$ cat src/rtl/demux_pkg.sv
// Shared widths and slot counts for the three demultiplexer channels.
package demux_pkg;
  localparam int W121 = 1;
  localparam int N121 = 2;
  localparam int S121 = $clog2(N121);
  localparam int W124 = 4;
  localparam int N124 = 4;
  localparam int S124 = $clog2(N124);
  localparam int W181 = 1;
  localparam int N181 = 8;
  localparam int S181 = $clog2(N181);
endpackage

$ cat src/rtl/demux_121_124_181_1ton.sv
// Generic registered 1:N demultiplexer: on enable, the selected slot takes the
// data and every other slot is cleared; otherwise the register holds.
module demux_1ton #(
  parameter int DATA_W = 1,
  parameter int SLOTS  = 2,
  parameter int SEL_W  = 1
) (
  input  logic                      clk,
  input  logic                      rst,
  input  logic [DATA_W-1:0]         data_i,
  input  logic [SEL_W-1:0]          sel_i,
  input  logic                      en_i,
  output logic [DATA_W*SLOTS-1:0]   data_o
);
  logic [DATA_W*SLOTS-1:0] out_d, out_q;

  always_comb begin
    out_d = out_q;
    if (en_i) begin
      out_d = '0;
      for (int k = 0; k < SLOTS; k++) begin
        if (sel_i == SEL_W'(k)) out_d[k*DATA_W +: DATA_W] = data_i;
      end
    end
  end

  // Output register stage
  always_ff @(posedge clk) begin
    if (rst) out_q <= '0;
    else     out_q <= out_d;
  end

  assign data_o = out_q;
endmodule

$ cat src/rtl/demux_121_124_181.sv
// Three independent registered demultiplexer channels (1:2 bit, 1:4 nibble, 1:8 bit).
module demux_121_124_181
  import demux_pkg::*;
(
  input  logic                 clk,
  input  logic                 rst,
  input  logic [W121-1:0]      inData121,
  input  logic [S121-1:0]      inSel121,
  input  logic                 inEn121,
  output logic [W121*N121-1:0] outData121,
  input  logic [W124-1:0]      inData124,
  input  logic [S124-1:0]      inSel124,
  input  logic                 inEn124,
  output logic [W124*N124-1:0] outData124,
  input  logic [W181-1:0]      inData181,
  input  logic [S181-1:0]      inSel181,
  input  logic                 inEn181,
  output logic [W181*N181-1:0] outData181
);
  demux_1ton #(.DATA_W(W121), .SLOTS(N121), .SEL_W(S121)) u_ch121 (
    .clk(clk), .rst(rst), .data_i(inData121), .sel_i(inSel121),
    .en_i(inEn121), .data_o(outData121)
  );

  demux_1ton #(.DATA_W(W124), .SLOTS(N124), .SEL_W(S124)) u_ch124 (
    .clk(clk), .rst(rst), .data_i(inData124), .sel_i(inSel124),
    .en_i(inEn124), .data_o(outData124)
  );

  demux_1ton #(.DATA_W(W181), .SLOTS(N181), .SEL_W(S181)) u_ch181 (
    .clk(clk), .rst(rst), .data_i(inData181), .sel_i(inSel181),
    .en_i(inEn181), .data_o(outData181)
  );
endmodule

$ cat config.mk
export PLATFORM = asap7
export DESIGN_NAME = demux_121_124_181
export DESIGN_NICKNAME = d
export VERILOG_FILES = /design/src/rtl/demux_pkg.sv /design/src/rtl/demux_121_124_181_1ton.sv /design/src/rtl/demux_121_124_181.sv
export SDC_FILE = /design/constraint.sdc
export NUM_CORES = 1
export LEC_CHECK = 0
export ABC_AREA = 1
export BUFFER_PORTS_ARGS = -buffer_cell BUFx2_ASAP7_75t_R
export CORE_MARGIN = 1
export CORE_UTILIZATION = 55
export CORNER = BC
export CTS_BUF_LIST = BUFx4_ASAP7_75t_R BUFx8_ASAP7_75t_R
export CTS_CLUSTER_SIZE = 16
export DETAILED_ROUTE_END_ITERATION = 8
export PLACE_DENSITY = 0.91
export SYNTH_ARGS = -nofsm -noshare
export SYNTH_HDL_FRONTEND = slang
export SYNTH_SLANG_ARGS = --single-unit
$ cat constraint.sdc
# times in ps, capacitances in fF
create_clock -name clk -period 181 [get_ports clk]
set_input_delay 0 -clock clk [delete_from_list [all_inputs] [get_ports clk]]
set_output_delay 0 -clock clk [all_outputs]
set_load 3 [all_outputs]
==> results by group, run 1 <==
STA
  • Sum Neg Setup Slack: 0 ps
  • Period utilization: 60.67%
  • Slew @ Worst Pin: 44.45 ps
  • Setup Viol. Count Final: 0
  • RSZ-0062 raised after global routing: false
  • Slew Viols, Final: 0
  • Crit path time final: 109.8 ps
  • Maximum clock rate: 9.107 GHz
  • Slew headroom: 86.11%
  • Clk_skew: 0 ps
  • Worst hold margin: 0.2958 ps
  • Setup WS post-layout: 71.20 ps
  • Final Hold Viols: 0

Final layout
  • Most frequent cells in the layout: 81 x BUFx2, 46 x NAND2x1, 30 x INVx1, 26 x AOI21x1, 26 x DFFHQNx1
  • Area Growth Syn to Fin: 37.13%
  • Multi-input gate area: 9.010 um2
  • FILL cells: 140
  • Nets: 256
  • Share of cells above drive strength 1: 41.35%
  • Most common cell after layout, fill and taps aside: BUFx2
  • Diodes inserted: 0
  • Register area: 7.582 um2

Global routing
  • Vias in the first global route: 1600
  • GR M2 Demand/Resource: 15.88%
  • M3 Track Usage GR: 20.40%
  • Most Crowded Layer GR: M3
  • Pin count of the biggest net entering global routing: 17
  • GRT Overall Usage: 8.835%
  • M4 usage: 2.431%
  • First-pass GRT wire length: 678 um
  • Gr ovfl total: 0

Logic synthesis
  • Largest area contributor in the synthesized netlist: DFFHQNx1
  • Mapped Cells: 157
  • Avg Inst Size Synth: 0.1191 um2
  • Syn Nets: 174
  • Top post-synthesis cells by area: DFFHQNx1 41%, NAND2x1 22%, AOI21x1 16%
  • Register area share after synthesis: 40.56%
  • Synth warnings: 1
  • Number of synthesized register bits: 26
  • Synth top area share: 40.56%
  • Mapped Area: 18.69 um2
  • Synth unique cells: 14

Floorplan
  • Starting density of the core: 57.06%
  • Area of the core: 32.76 um2
  • Die W: 7.829 um
  • Num rows: 21
  • Total die area: 61.29 um2
  • Ports: 43
  • Die Height: 7.829 um

Clock tree
  • Sink Count: 26
  • Worst skew pair latency: 40 ps
  • Cts hold-fix bufs: 39
  • Clock Path Buffers: 2
  • Post-CTS setup buffer count: 0
  • CTS tree: done
  • Root Driver: BUFx4
  • H-tree levels: 1
  • Clk pin slew, worst setup/hold paths: 20 ps
  • CTS resizes: 0
  • Num CTS Buffers: 3

Critical path
  • Crit path max fanout: 2
  • CP Launch Type: flip-flop
  • Path type of the worst setup path: flip-flop to output port
  • CP Capture Type: output port
  • Arr. time, crit path: 110 ps
  • WP data required: 181 ps

Routing
  • Routed length per instance: 1.427 um
  • Vias: 1541
  • Number of remaining DRC errors: 0
  • Total Wirelength: 398 um
  • DRT Pass-1 Iters: 1
  • DRT iter0 DRCs: 0
  • Vias/cell: 5.523
  • Detail Route Antenna Nets: 0

Placement
  • Routability Congestion: 0.4749
  • Port Buf Inserts: 42
  • DP Wirelength: 254.1 um
  • Placement Setup Slack: 85.97 ps

Hold path
  • Worst Hold Class: input port to flip-flop

Power
  • VDD IR max: 0.01158 V
  • Leak Pwr: 15.50 nW
  • PwrDens: 16460 nW/um2

Outcome
  • Status: complete, no violations

Job
  • Maxcap violations: 0
-- path summary, 6_finish.rpt --
check	cells after the start	to	from	slack [ps]
min reg2reg	3	u_ch124.data_o[11]	u_ch124.data_o[11]	45
max reg2reg	4	u_ch181.data_o[2]	u_ch181.data_o[2]	82
max	2	outData181[3]	u_ch181.data_o[3]	71
min	5	u_ch181.data_o[4]	inSel181[0]	0.3
-- metrics by stage --
step | utilization, % | instance area (um2) | cells | power (mW)
2_1_floorplan | - | 18.69 | 157 | 0.2877
3_3_place_gp | 68.62 | 22.48 | 237 | 0.3050
3_5_place_dp | 68.62 | 22.48 | 237 | 0.3062
4_1_cts | 78.24 | 25.63 | 279 | 0.4189
5_1_grt | 78.24 | 25.63 | 279 | 0.4288
6_report | 78.24 | 25.63 | 279 | 0.4218
-- layout make-up --
cell class	instances	share of cell area, %
Tap cell	42	4.778
Timing Repair Buffer	82	23.38
Multi-Input combinational cell	93	35.15
Clock buffer	3	1.195
Sequential cell	26	29.58
Inverter	33	5.916
-- sequential cells by signal, indices dropped and copies added, names as in the netlist --
register,count
u_ch121.data_o,2
u_ch124.data_o,16
u_ch181.data_o,8
-- cell families after synthesis --
family                 after synthesis  share of synthesized area [%]
AOI/OAI and AO/OA                   32                          19.03
and+or+nand+nor                     61                          29.17
buffers and inverters               38                          11.23
DFF                                 26                          40.56
-- critical path, cell delays in order (launching register included) --
cell,delay (ps)
DFFHQNx1,41
INVx1,10
BUFx2,18
-- report_power, final --
| group | total, mW | leakage [nW] | internal [mW] | switching (mW) |
|---|---|---|---|---|
| clock network | 0.104 | 0.228 | 0.0404 | 0.0641 |
| registers | 0.226 | 4.26 | 0.223 | 0.00287 |
| logic | 0.0912 | 11.0 | 0.0392 | 0.0520 |
-- layer usage --
| layer | up-vias | share of wire, % | wire length, um |
|---|---|---|---|
| M5 | 0 | 6.0 | 24 |
| M1 | 625 | - | - |
| M3 | 84 | 54 | 214 |
| M4 | 34 | 7.8 | 31 |
| M7 | - | 0 | 0 |
| M6 | 0 | 0 | 0 |
| M2 | 798 | 32 | 127 |
-- synth_stat cells --
cell type  instances
NAND2x1           46
BUFx3              2
NAND2x2            1
NOR2x1             5
BUFx4f             1
AOI21x1           26
INVx1             30
AND2x2             8
AO21x1             6
DFFHQNx1          26
BUFx6f             2
INVx2              1
NOR2x2             1
INVx3              2
Note: power is estimated with default switching activity, not from simulation.
==> run 2, diff against run 1 <==
--- a/config.mk
+++ b/config.mk
@@ -5,15 +5,15 @@
 export SDC_FILE = /design/constraint.sdc
 export NUM_CORES = 1
 export LEC_CHECK = 0
-export ABC_AREA = 1
+export ABC_AREA = 0
 export BUFFER_PORTS_ARGS = -buffer_cell BUFx2_ASAP7_75t_R
 export CORE_MARGIN = 1
-export CORE_UTILIZATION = 55
+export CORE_UTILIZATION = 53
 export CORNER = BC
 export CTS_BUF_LIST = BUFx4_ASAP7_75t_R BUFx8_ASAP7_75t_R
 export CTS_CLUSTER_SIZE = 16
 export DETAILED_ROUTE_END_ITERATION = 8
-export PLACE_DENSITY = 0.91
+export PLACE_DENSITY = 0.9
 export SYNTH_ARGS = -nofsm -noshare
 export SYNTH_HDL_FRONTEND = slang
 export SYNTH_SLANG_ARGS = --single-unit
==> constraint.sdc (replaced) <==
# times in ps, capacitances in fF
create_clock -name clk -period 114 [get_ports clk]
set_input_delay 0 -clock clk [delete_from_list [all_inputs] [get_ports clk]]
set_output_delay 0 -clock clk [all_outputs]
set_load 3 [all_outputs]
==> run 2 against run 1 <==
- routed wire length is 4.5% lower
- setup slack worse by 67 ps
- non-clock buffer count is 7 higher
- utilization is 2.1 points higher
- critical endpoint is now outData124[0]
- largest cell class is now sequential cells
==> results by group, run 2 <==
Outcome
  • Status: complete, no violations

Power
  • Leak Pwr: 15.09 nW (-2.6%)
  • VDD IR max: 0.01653 V (+43%)
  • Tot Pwr: 683.7 uW (+62%)
  • PwrDens: 28060 nW/um2 (+71%)

Global routing
  • GRT Overall Usage: 8.375% (-0.46 points)
  • First-pass GRT wire length: 627 um (-7.5%)
  • Pin count of the biggest net entering global routing: 15 (-2)
  • Vias in the first global route: 1421 (-11%)
  • Gr ovfl total: 0 (unchanged)

Floorplan
  • Die Height: 7.661 um (-2.1%)
  • Ports: 43 (unchanged)
  • Num rows: 20 (-4.8%)
  • Area of the core: 30.33 um2 (-7.4%)
  • Die W: 7.661 um (-2.1%)
  • Starting density of the core: 56.01% (-1.0 points)
  • Total die area: 58.69 um2 (-4.2%)

Routing
  • Vias: 1470 (-4.6%)
  • Routed length per instance: 1.467 um (+2.9%)
  • M4 routed WL: 39 um (+26%)
  • DRT M2 WL: 123 um (-3.1%)
  • Total Wirelength: 380 um (-4.5%)
  • M3 wire len: 188 um (-12%)
  • DRT Pass-1 Iters: 2 (+1)
  • DRT iter0 DRCs: 19 (+19)
  • Detail Route Antenna Nets: 0 (unchanged)
  • Number of remaining DRC errors: 0 (unchanged)
  • Vias/cell: 5.676 (+2.8%)

Placement
  • Port Buf Inserts: 42 (unchanged)
  • Placement Setup Slack: 12.34 ps (-73.63 ps)
  • DP Wirelength: 256.4 um (+0.91%)
  • Post-DP Area: 20.48 um2 (-8.9%)
  • Routability Congestion: 0.4870 (+2.5%)
  • Dpl cells: 209 (-12%)

STA
  • Period utilization: 96.37%
  • Final Hold Viols: 0 (unchanged)
  • Sum Neg Setup Slack: 0 ps (unchanged)
  • Slew @ Worst Pin: 71.84 ps (+27.40 ps)
  • Setup Viol. Count Final: 0 (unchanged)
  • Clk_skew: 0 ps (unchanged)
  • Maximum clock rate: 9.102 GHz
  • Slew headroom: 77.55% (-8.6 points)
  • Setup WS post-layout: 4.133 ps (-67.06 ps)
  • RSZ-0062 raised after global routing: false
  • Crit path time final: 109.9 ps
  • Slew Viols, Final: 0 (unchanged)

Logic synthesis
  • Largest family of logic cells by synthesized area: simple AND/OR/NAND/NOR gates
  • Mapped Area: 16.99 um2 (-9.1%)
  • Avg Inst Size Synth: 0.1277 um2 (+7.3%)
  • Synth unique cells: 17 (+3)
  • Syn Nets: 150 (-14%)
  • Compound-Gate Fraction of Synth Area: 20.09% (+1.1 points)
  • Top_reg_cell synth: DFFHQNx1
  • Top post-synthesis cells by area: DFFHQNx1 45%, OAI22x1 14%, INVx1 8.5%
  • Adder-Cell Fraction of Synth Area: 0% (unchanged)
  • XOR/XNOR Fraction of Synth Area: 0% (unchanged)
  • Synth cell count leaders: 33 x INVx1, 26 x DFFHQNx1, 16 x OAI22x1
  • Register area share after synthesis: 44.64% (+4.1 points)
  • Synth top area share: 44.64% (+4.1 points)
  • Async SR Flop Fraction: 0% (unchanged)
  • Largest area contributor in the synthesized netlist: DFFHQNx1
  • Count leader, synth: INVx1
  • Synth warnings: 1 (unchanged)
  • Simple-Gate Fraction of Synth Area: 21.97% (-7.2 points)
  • Number of synthesized register bits: 26 (unchanged)
  • Mapped Cells: 133 (-15%)

Clock tree
  • Worst skew pair latency: 40 ps (about the same)
  • Clk pin slew, worst setup/hold paths: 20 ps (about the same)
  • H-tree levels: 1 (unchanged)
  • Num CTS Buffers: 3 (unchanged)
  • Clock Path Buffers: 2 (unchanged)
  • CTS resizes: 0 (unchanged)
  • Root Driver: BUFx4
  • CTS tree: done
  • Sink Count: 26 (unchanged)

Critical path
  • Arr. time, crit path: 110 ps (about the same)
  • CP Capture Type: output port
  • Crit path max fanout: 2 (unchanged)
  • CP max stage cell: DFFHQNx1
  • Path type of the worst setup path: flip-flop to output port
  • WP data required: 114 ps (-67 ps)
  • Crit-path max cell delay: 43 ps (+2 ps)
  • CP Launch Type: flip-flop
  • Critical path, cell by cell: INVx1 -> BUFx2

Final layout
  • Diodes inserted: 0 (unchanged)
  • Share of cells above drive strength 1: 53.42% (+12 points)
  • Area Growth Syn to Fin: 43.43%
  • Most common cell after layout, fill and taps aside: BUFx2
  • Nets: 237 (-7.4%)
  • Multi-input gate area: 7.144 um2 (-21%)
  • Final Cell Area: 24.36 um2 (-4.9%)
  • Non-filler cells, final: 259 (-7.2%)
  • Max reg flops: 16 (unchanged)
  • Register area: 7.582 um2 (unchanged)
  • FILL cells: 130 (-7.1%)
  • Most frequent cells in the layout: 85 x BUFx2, 33 x INVx1, 26 x DFFHQNx1, 16 x OAI22x1, 8 x AND2x2

Hold path
  • Worst Hold Class: input port to flip-flop

Job
  • Maxcap violations: 0 (unchanged)
==> run 2: cell count changes in the layout (fill, tap and decap cells not counted), sizes merged <==
| cell | change |
|---|---|
| NAND2 | -40 |
| AOI21 | -22 |
| OAI22 | +16 |
| BUF | +8 |
| OR2 | +8 |
| AO21 | -6 |
| OA21 | +6 |
| AND4 | +4 |
| OR3 | +4 |
| AND3 | +2 |
| OR4 | +2 |
==> run 2: per-stage QoR <==
| stage | util (%) | hold WS (ps) |
|---|---|---|
| after floorplan | - | 5.915 |
| after global placement | 67.55 | 16.37 |
| after detailed placement | 67.55 | 16.69 |
| after CTS | 79.47 | 0.4374 |
| after global routing | 80.34 | 2.280 |
| final | 80.34 | 1.969 |
==> run 2: where the power goes <==
group	switching, mW	total (mW)	leakage (nW)	internal, mW
sequential	0.00573	0.358	4.27	0.352
combinational	0.0623	0.120	10.4	0.0573
clock	0.103	0.206	0.381	0.103
==> run 2: critical path: cells and delay by family, from the launching register on <==
family | cells | cell delay [ps]
flip-flops | 1 | 43
buffers and inverters | 2 | 26
==> run 2: cells by family (layout without fill, tap and decap cells) <==
logic type / after synthesis / in the layout
compound gates: 26 / 26
buf+inv: 40 / 126
simple gates: 41 / 41
flops: 26 / 26
==> run 2: per-layer routing <==
layer	vias up	share of wire, %	global-route usage [%]
M1	590	-	-
M2	756	32	15.55
M3	96	49	18.06
M4	28	10	3.039
M5	0	7.6	4.113
M6	0	0	0
M7	-	0	0
==> run 2: area by class of cell <==
| cell class | count | share of cell area, % |
|---|---|---|
| Inverter | 33 | 5.925 |
| Sequential cell | 26 | 31.12 |
| Timing Repair Buffer | 89 | 26.87 |
| Tap cell | 40 | 4.788 |
| Clock buffer | 4 | 1.975 |
| Multi-Input combinational cell | 67 | 29.32 |
==> run 2: timing repair <==
| item | 4_1_cts | 5_1_grt |
|---|---|---|
| hold buffers | 43 | 0 |
| setup buffers | 0 | 3 |
| endpoints found under the setup margin | 0 | 3 |
| hold endpoints to repair | 26 | 0 |
==> run 2: worst paths after layout <==
check | end | startpoint | slack, ps | depth (start not counted)
worst max-delay path | outData124[0] | u_ch124.data_o[0] | 4 | 2
worst min-delay path | u_ch181.data_o[6] | inEn181 | 2 | 4
worst max register to register | u_ch124.data_o[11] | u_ch124.data_o[11] | 23 | 3
worst min register to register | u_ch181.data_o[0] | u_ch181.data_o[0] | 36 | 1
==> run 3, diff against run 2 <==
--- a/config.mk
+++ b/config.mk
@@ -8,12 +8,12 @@
 export ABC_AREA = 0
 export BUFFER_PORTS_ARGS = -buffer_cell BUFx2_ASAP7_75t_R
 export CORE_MARGIN = 1
-export CORE_UTILIZATION = 53
+export CORE_UTILIZATION = 51
 export CORNER = BC
-export CTS_BUF_LIST = BUFx4_ASAP7_75t_R BUFx8_ASAP7_75t_R
+export CTS_BUF_LIST = BUFx16f_ASAP7_75t_R
 export CTS_CLUSTER_SIZE = 16
 export DETAILED_ROUTE_END_ITERATION = 8
-export PLACE_DENSITY = 0.9
+export PLACE_DENSITY = 0.87
 export SYNTH_ARGS = -nofsm -noshare
 export SYNTH_HDL_FRONTEND = slang
 export SYNTH_SLANG_ARGS = --single-unit
==> run 3 against run 2 <==
- the flow now finishes with violations (negative hold slack)
- largest power group is now clock
- worst hold slack got worse by 2.1 ps
- critical path depth did not move
- clock-buffer cell count is 1 lower
- global-route usage decreased by 1.6 points
- setup slack improved by 13 ps
- largest cell class unchanged
- highest routed layer unchanged
- cell count down 13%
- flip-flop and latch count did not move
- design area fell by 8.3%
==> results by group, run 3 (synthesized netlist as in run 2, its figures left out) <==
Routing
  • Vias: 1238 (-16%)
  • Number of remaining DRC errors: 0 (unchanged)
  • Routed length per instance: 1.404 um (-4.3%)
  • DRT iter0 DRCs: 44 (+25)
  • DRT Pass-1 Iters: 2 (unchanged)
  • Detail Route Antenna Nets: 0 (unchanged)
  • Total Wirelength: 316 um (-17%)
  • Vias/cell: 5.502 (-3.1%)

Clock tree
  • CTS resizes: 0 (unchanged)
  • H-tree levels: 1 (unchanged)
  • Clock Path Buffers: 2 (unchanged)
  • Clk pin slew, worst setup/hold paths: 10 ps (-10 ps)
  • CTS tree: done
  • Sink Count: 26 (unchanged)
  • Num CTS Buffers: 3 (unchanged)
  • Post-CTS setup buffer count: 0 (unchanged)
  • Worst skew pair latency: 28 ps (-12 ps)
  • Root Driver: BUFx16f
  • Cts hold-fix bufs: 10 (-77%)

Final layout
  • Non-filler cells, final: 225 (-13%)
  • Area Growth Syn to Fin: 31.59%
  • Final Cell Area: 22.35 um2 (-8.3%)
  • Diodes inserted: 0 (unchanged)
  • Most frequent cells in the layout: 52 x BUFx2, 33 x INVx1, 26 x DFFHQNx1, 16 x OAI22x1, 8 x AND2x2
  • FILL cells: 165 (+27%)
  • Share of cells above drive strength 1: 44.26% (-9.2 points)
  • Nets: 201 (-15%)
  • Util after Layout: 68.87% (-11 points)
  • Most common cell after layout, fill and taps aside: BUFx2
  • Max reg flops: 16 (unchanged)

Floorplan
  • Die W: 7.771 um (+1.4%)
  • Starting density of the core: 52.34% (-3.7 points)
  • Total die area: 60.39 um2 (+2.9%)
  • Die Height: 7.771 um (+1.4%)
  • Ports: 43 (unchanged)
  • Num rows: 21 (+5.0%)
  • Area of the core: 32.46 um2 (+7.0%)

Placement
  • Routability Congestion: 0.4661 (-4.3%)
  • Dpl cells: 211 (+0.96%)
  • DP Wirelength: 241.5 um (-5.8%)
  • Post-DP Area: 20.60 um2 (+0.57%)
  • Port Buf Inserts: 42 (unchanged)
  • Placement Setup Slack: 17.99 ps (+5.643 ps)

STA
  • Setup Viol. Count Final: 0 (unchanged)
  • Period utilization: 84.63% (-12 points)
  • Worst hold margin: -0.1264 ps (-2.096 ps)
  • Maximum clock rate: 10.37 GHz (+14%)
  • RSZ-0062 raised after global routing: false
  • Slew headroom: 80.54% (+3.0 points)
  • Sum Neg Setup Slack: 0 ps (unchanged)
  • Setup WS post-layout: 17.52 ps (+13.39 ps)
  • Final Hold Viols: 2 (+2)
  • Slew @ Worst Pin: 62.27 ps (-9.570 ps)
  • Crit path time final: 96.48 ps (-13.39 ps)
  • Slew Viols, Final: 0 (unchanged)
  • Clk_skew: 0 ps (unchanged)

Outcome
  • Failing checks: negative hold slack
  • Status: finished with violations

Global routing
  • Gr ovfl total: 0 (unchanged)
  • First-pass GRT wire length: 524 um (-16%)
  • GRT Overall Usage: 6.743% (-1.6 points)
  • Pin count of the biggest net entering global routing: 15 (unchanged)
  • Vias in the first global route: 1314 (-7.5%)

Critical path
  • WP data required: 114 ps (about the same)
  • CP Capture Type: output port
  • Crit path max fanout: 2 (unchanged)
  • Path type of the worst setup path: flip-flop to output port
  • CP Launch Type: flip-flop
  • Arr. time, crit path: 96 ps (-13 ps)

Power
  • Leak Pwr: 13.51 nW (-11%)
  • Tot Pwr: 828.7 uW (+21%)
  • PwrDens: 37080 nW/um2 (+32%)
  • VDD IR max: 0.02805 V (+70%)

Job
  • Maxcap violations: 0 (unchanged)

Hold path
  • Worst Hold Class: input port to flip-flop
==> run 3: cell type report <==
type,count,area [um2],area share (%)
Multi-Input combinational cell,67,7.144,31.96
Timing Repair Buffer,53,3.937,17.61
Sequential cell,26,7.582,33.92
Clock buffer,3,0.9623,4.305
Clock inverter,1,0.05832,0.2609
Tap cell,42,1.225,5.479
Inverter,33,1.443,6.458
==> run 3: report_power, final <==
part           switching [mW]  total, mW  internal (mW)  leakage (nW)
Combinational          0.0560     0.0979         0.0420          8.22
Clock                   0.125      0.368          0.244          1.01
Sequential            0.00574      0.362          0.357          4.27
==> run 3: critical path: stages (launching register included) <==
cell and delay (ps):
DFFHQNx1 40, INVx1 9, BUFx2 17
==> run 3: path summary, 6_finish.rpt <==
check	from	endpoint	slack (ps)	depth (start not counted)
max	u_ch124.data_o[0]	outData124[0]	18	2
min	inSel124[0]	u_ch124.data_o[11]	-0.1	3
max reg2reg	u_ch121.data_o[0]	u_ch121.data_o[0]	29	3
min reg2reg	u_ch181.data_o[4]	u_ch181.data_o[4]	36	1
==> run 3: layer usage <==
layer	wire, um	global-route usage (%)	vias up
M1	-	-	518
M2	112	12.87	624
M3	152	14.17	67
M4	25	2.101	29
M5	26	3.852	0
M6	0	0	0
M7	0	0	-
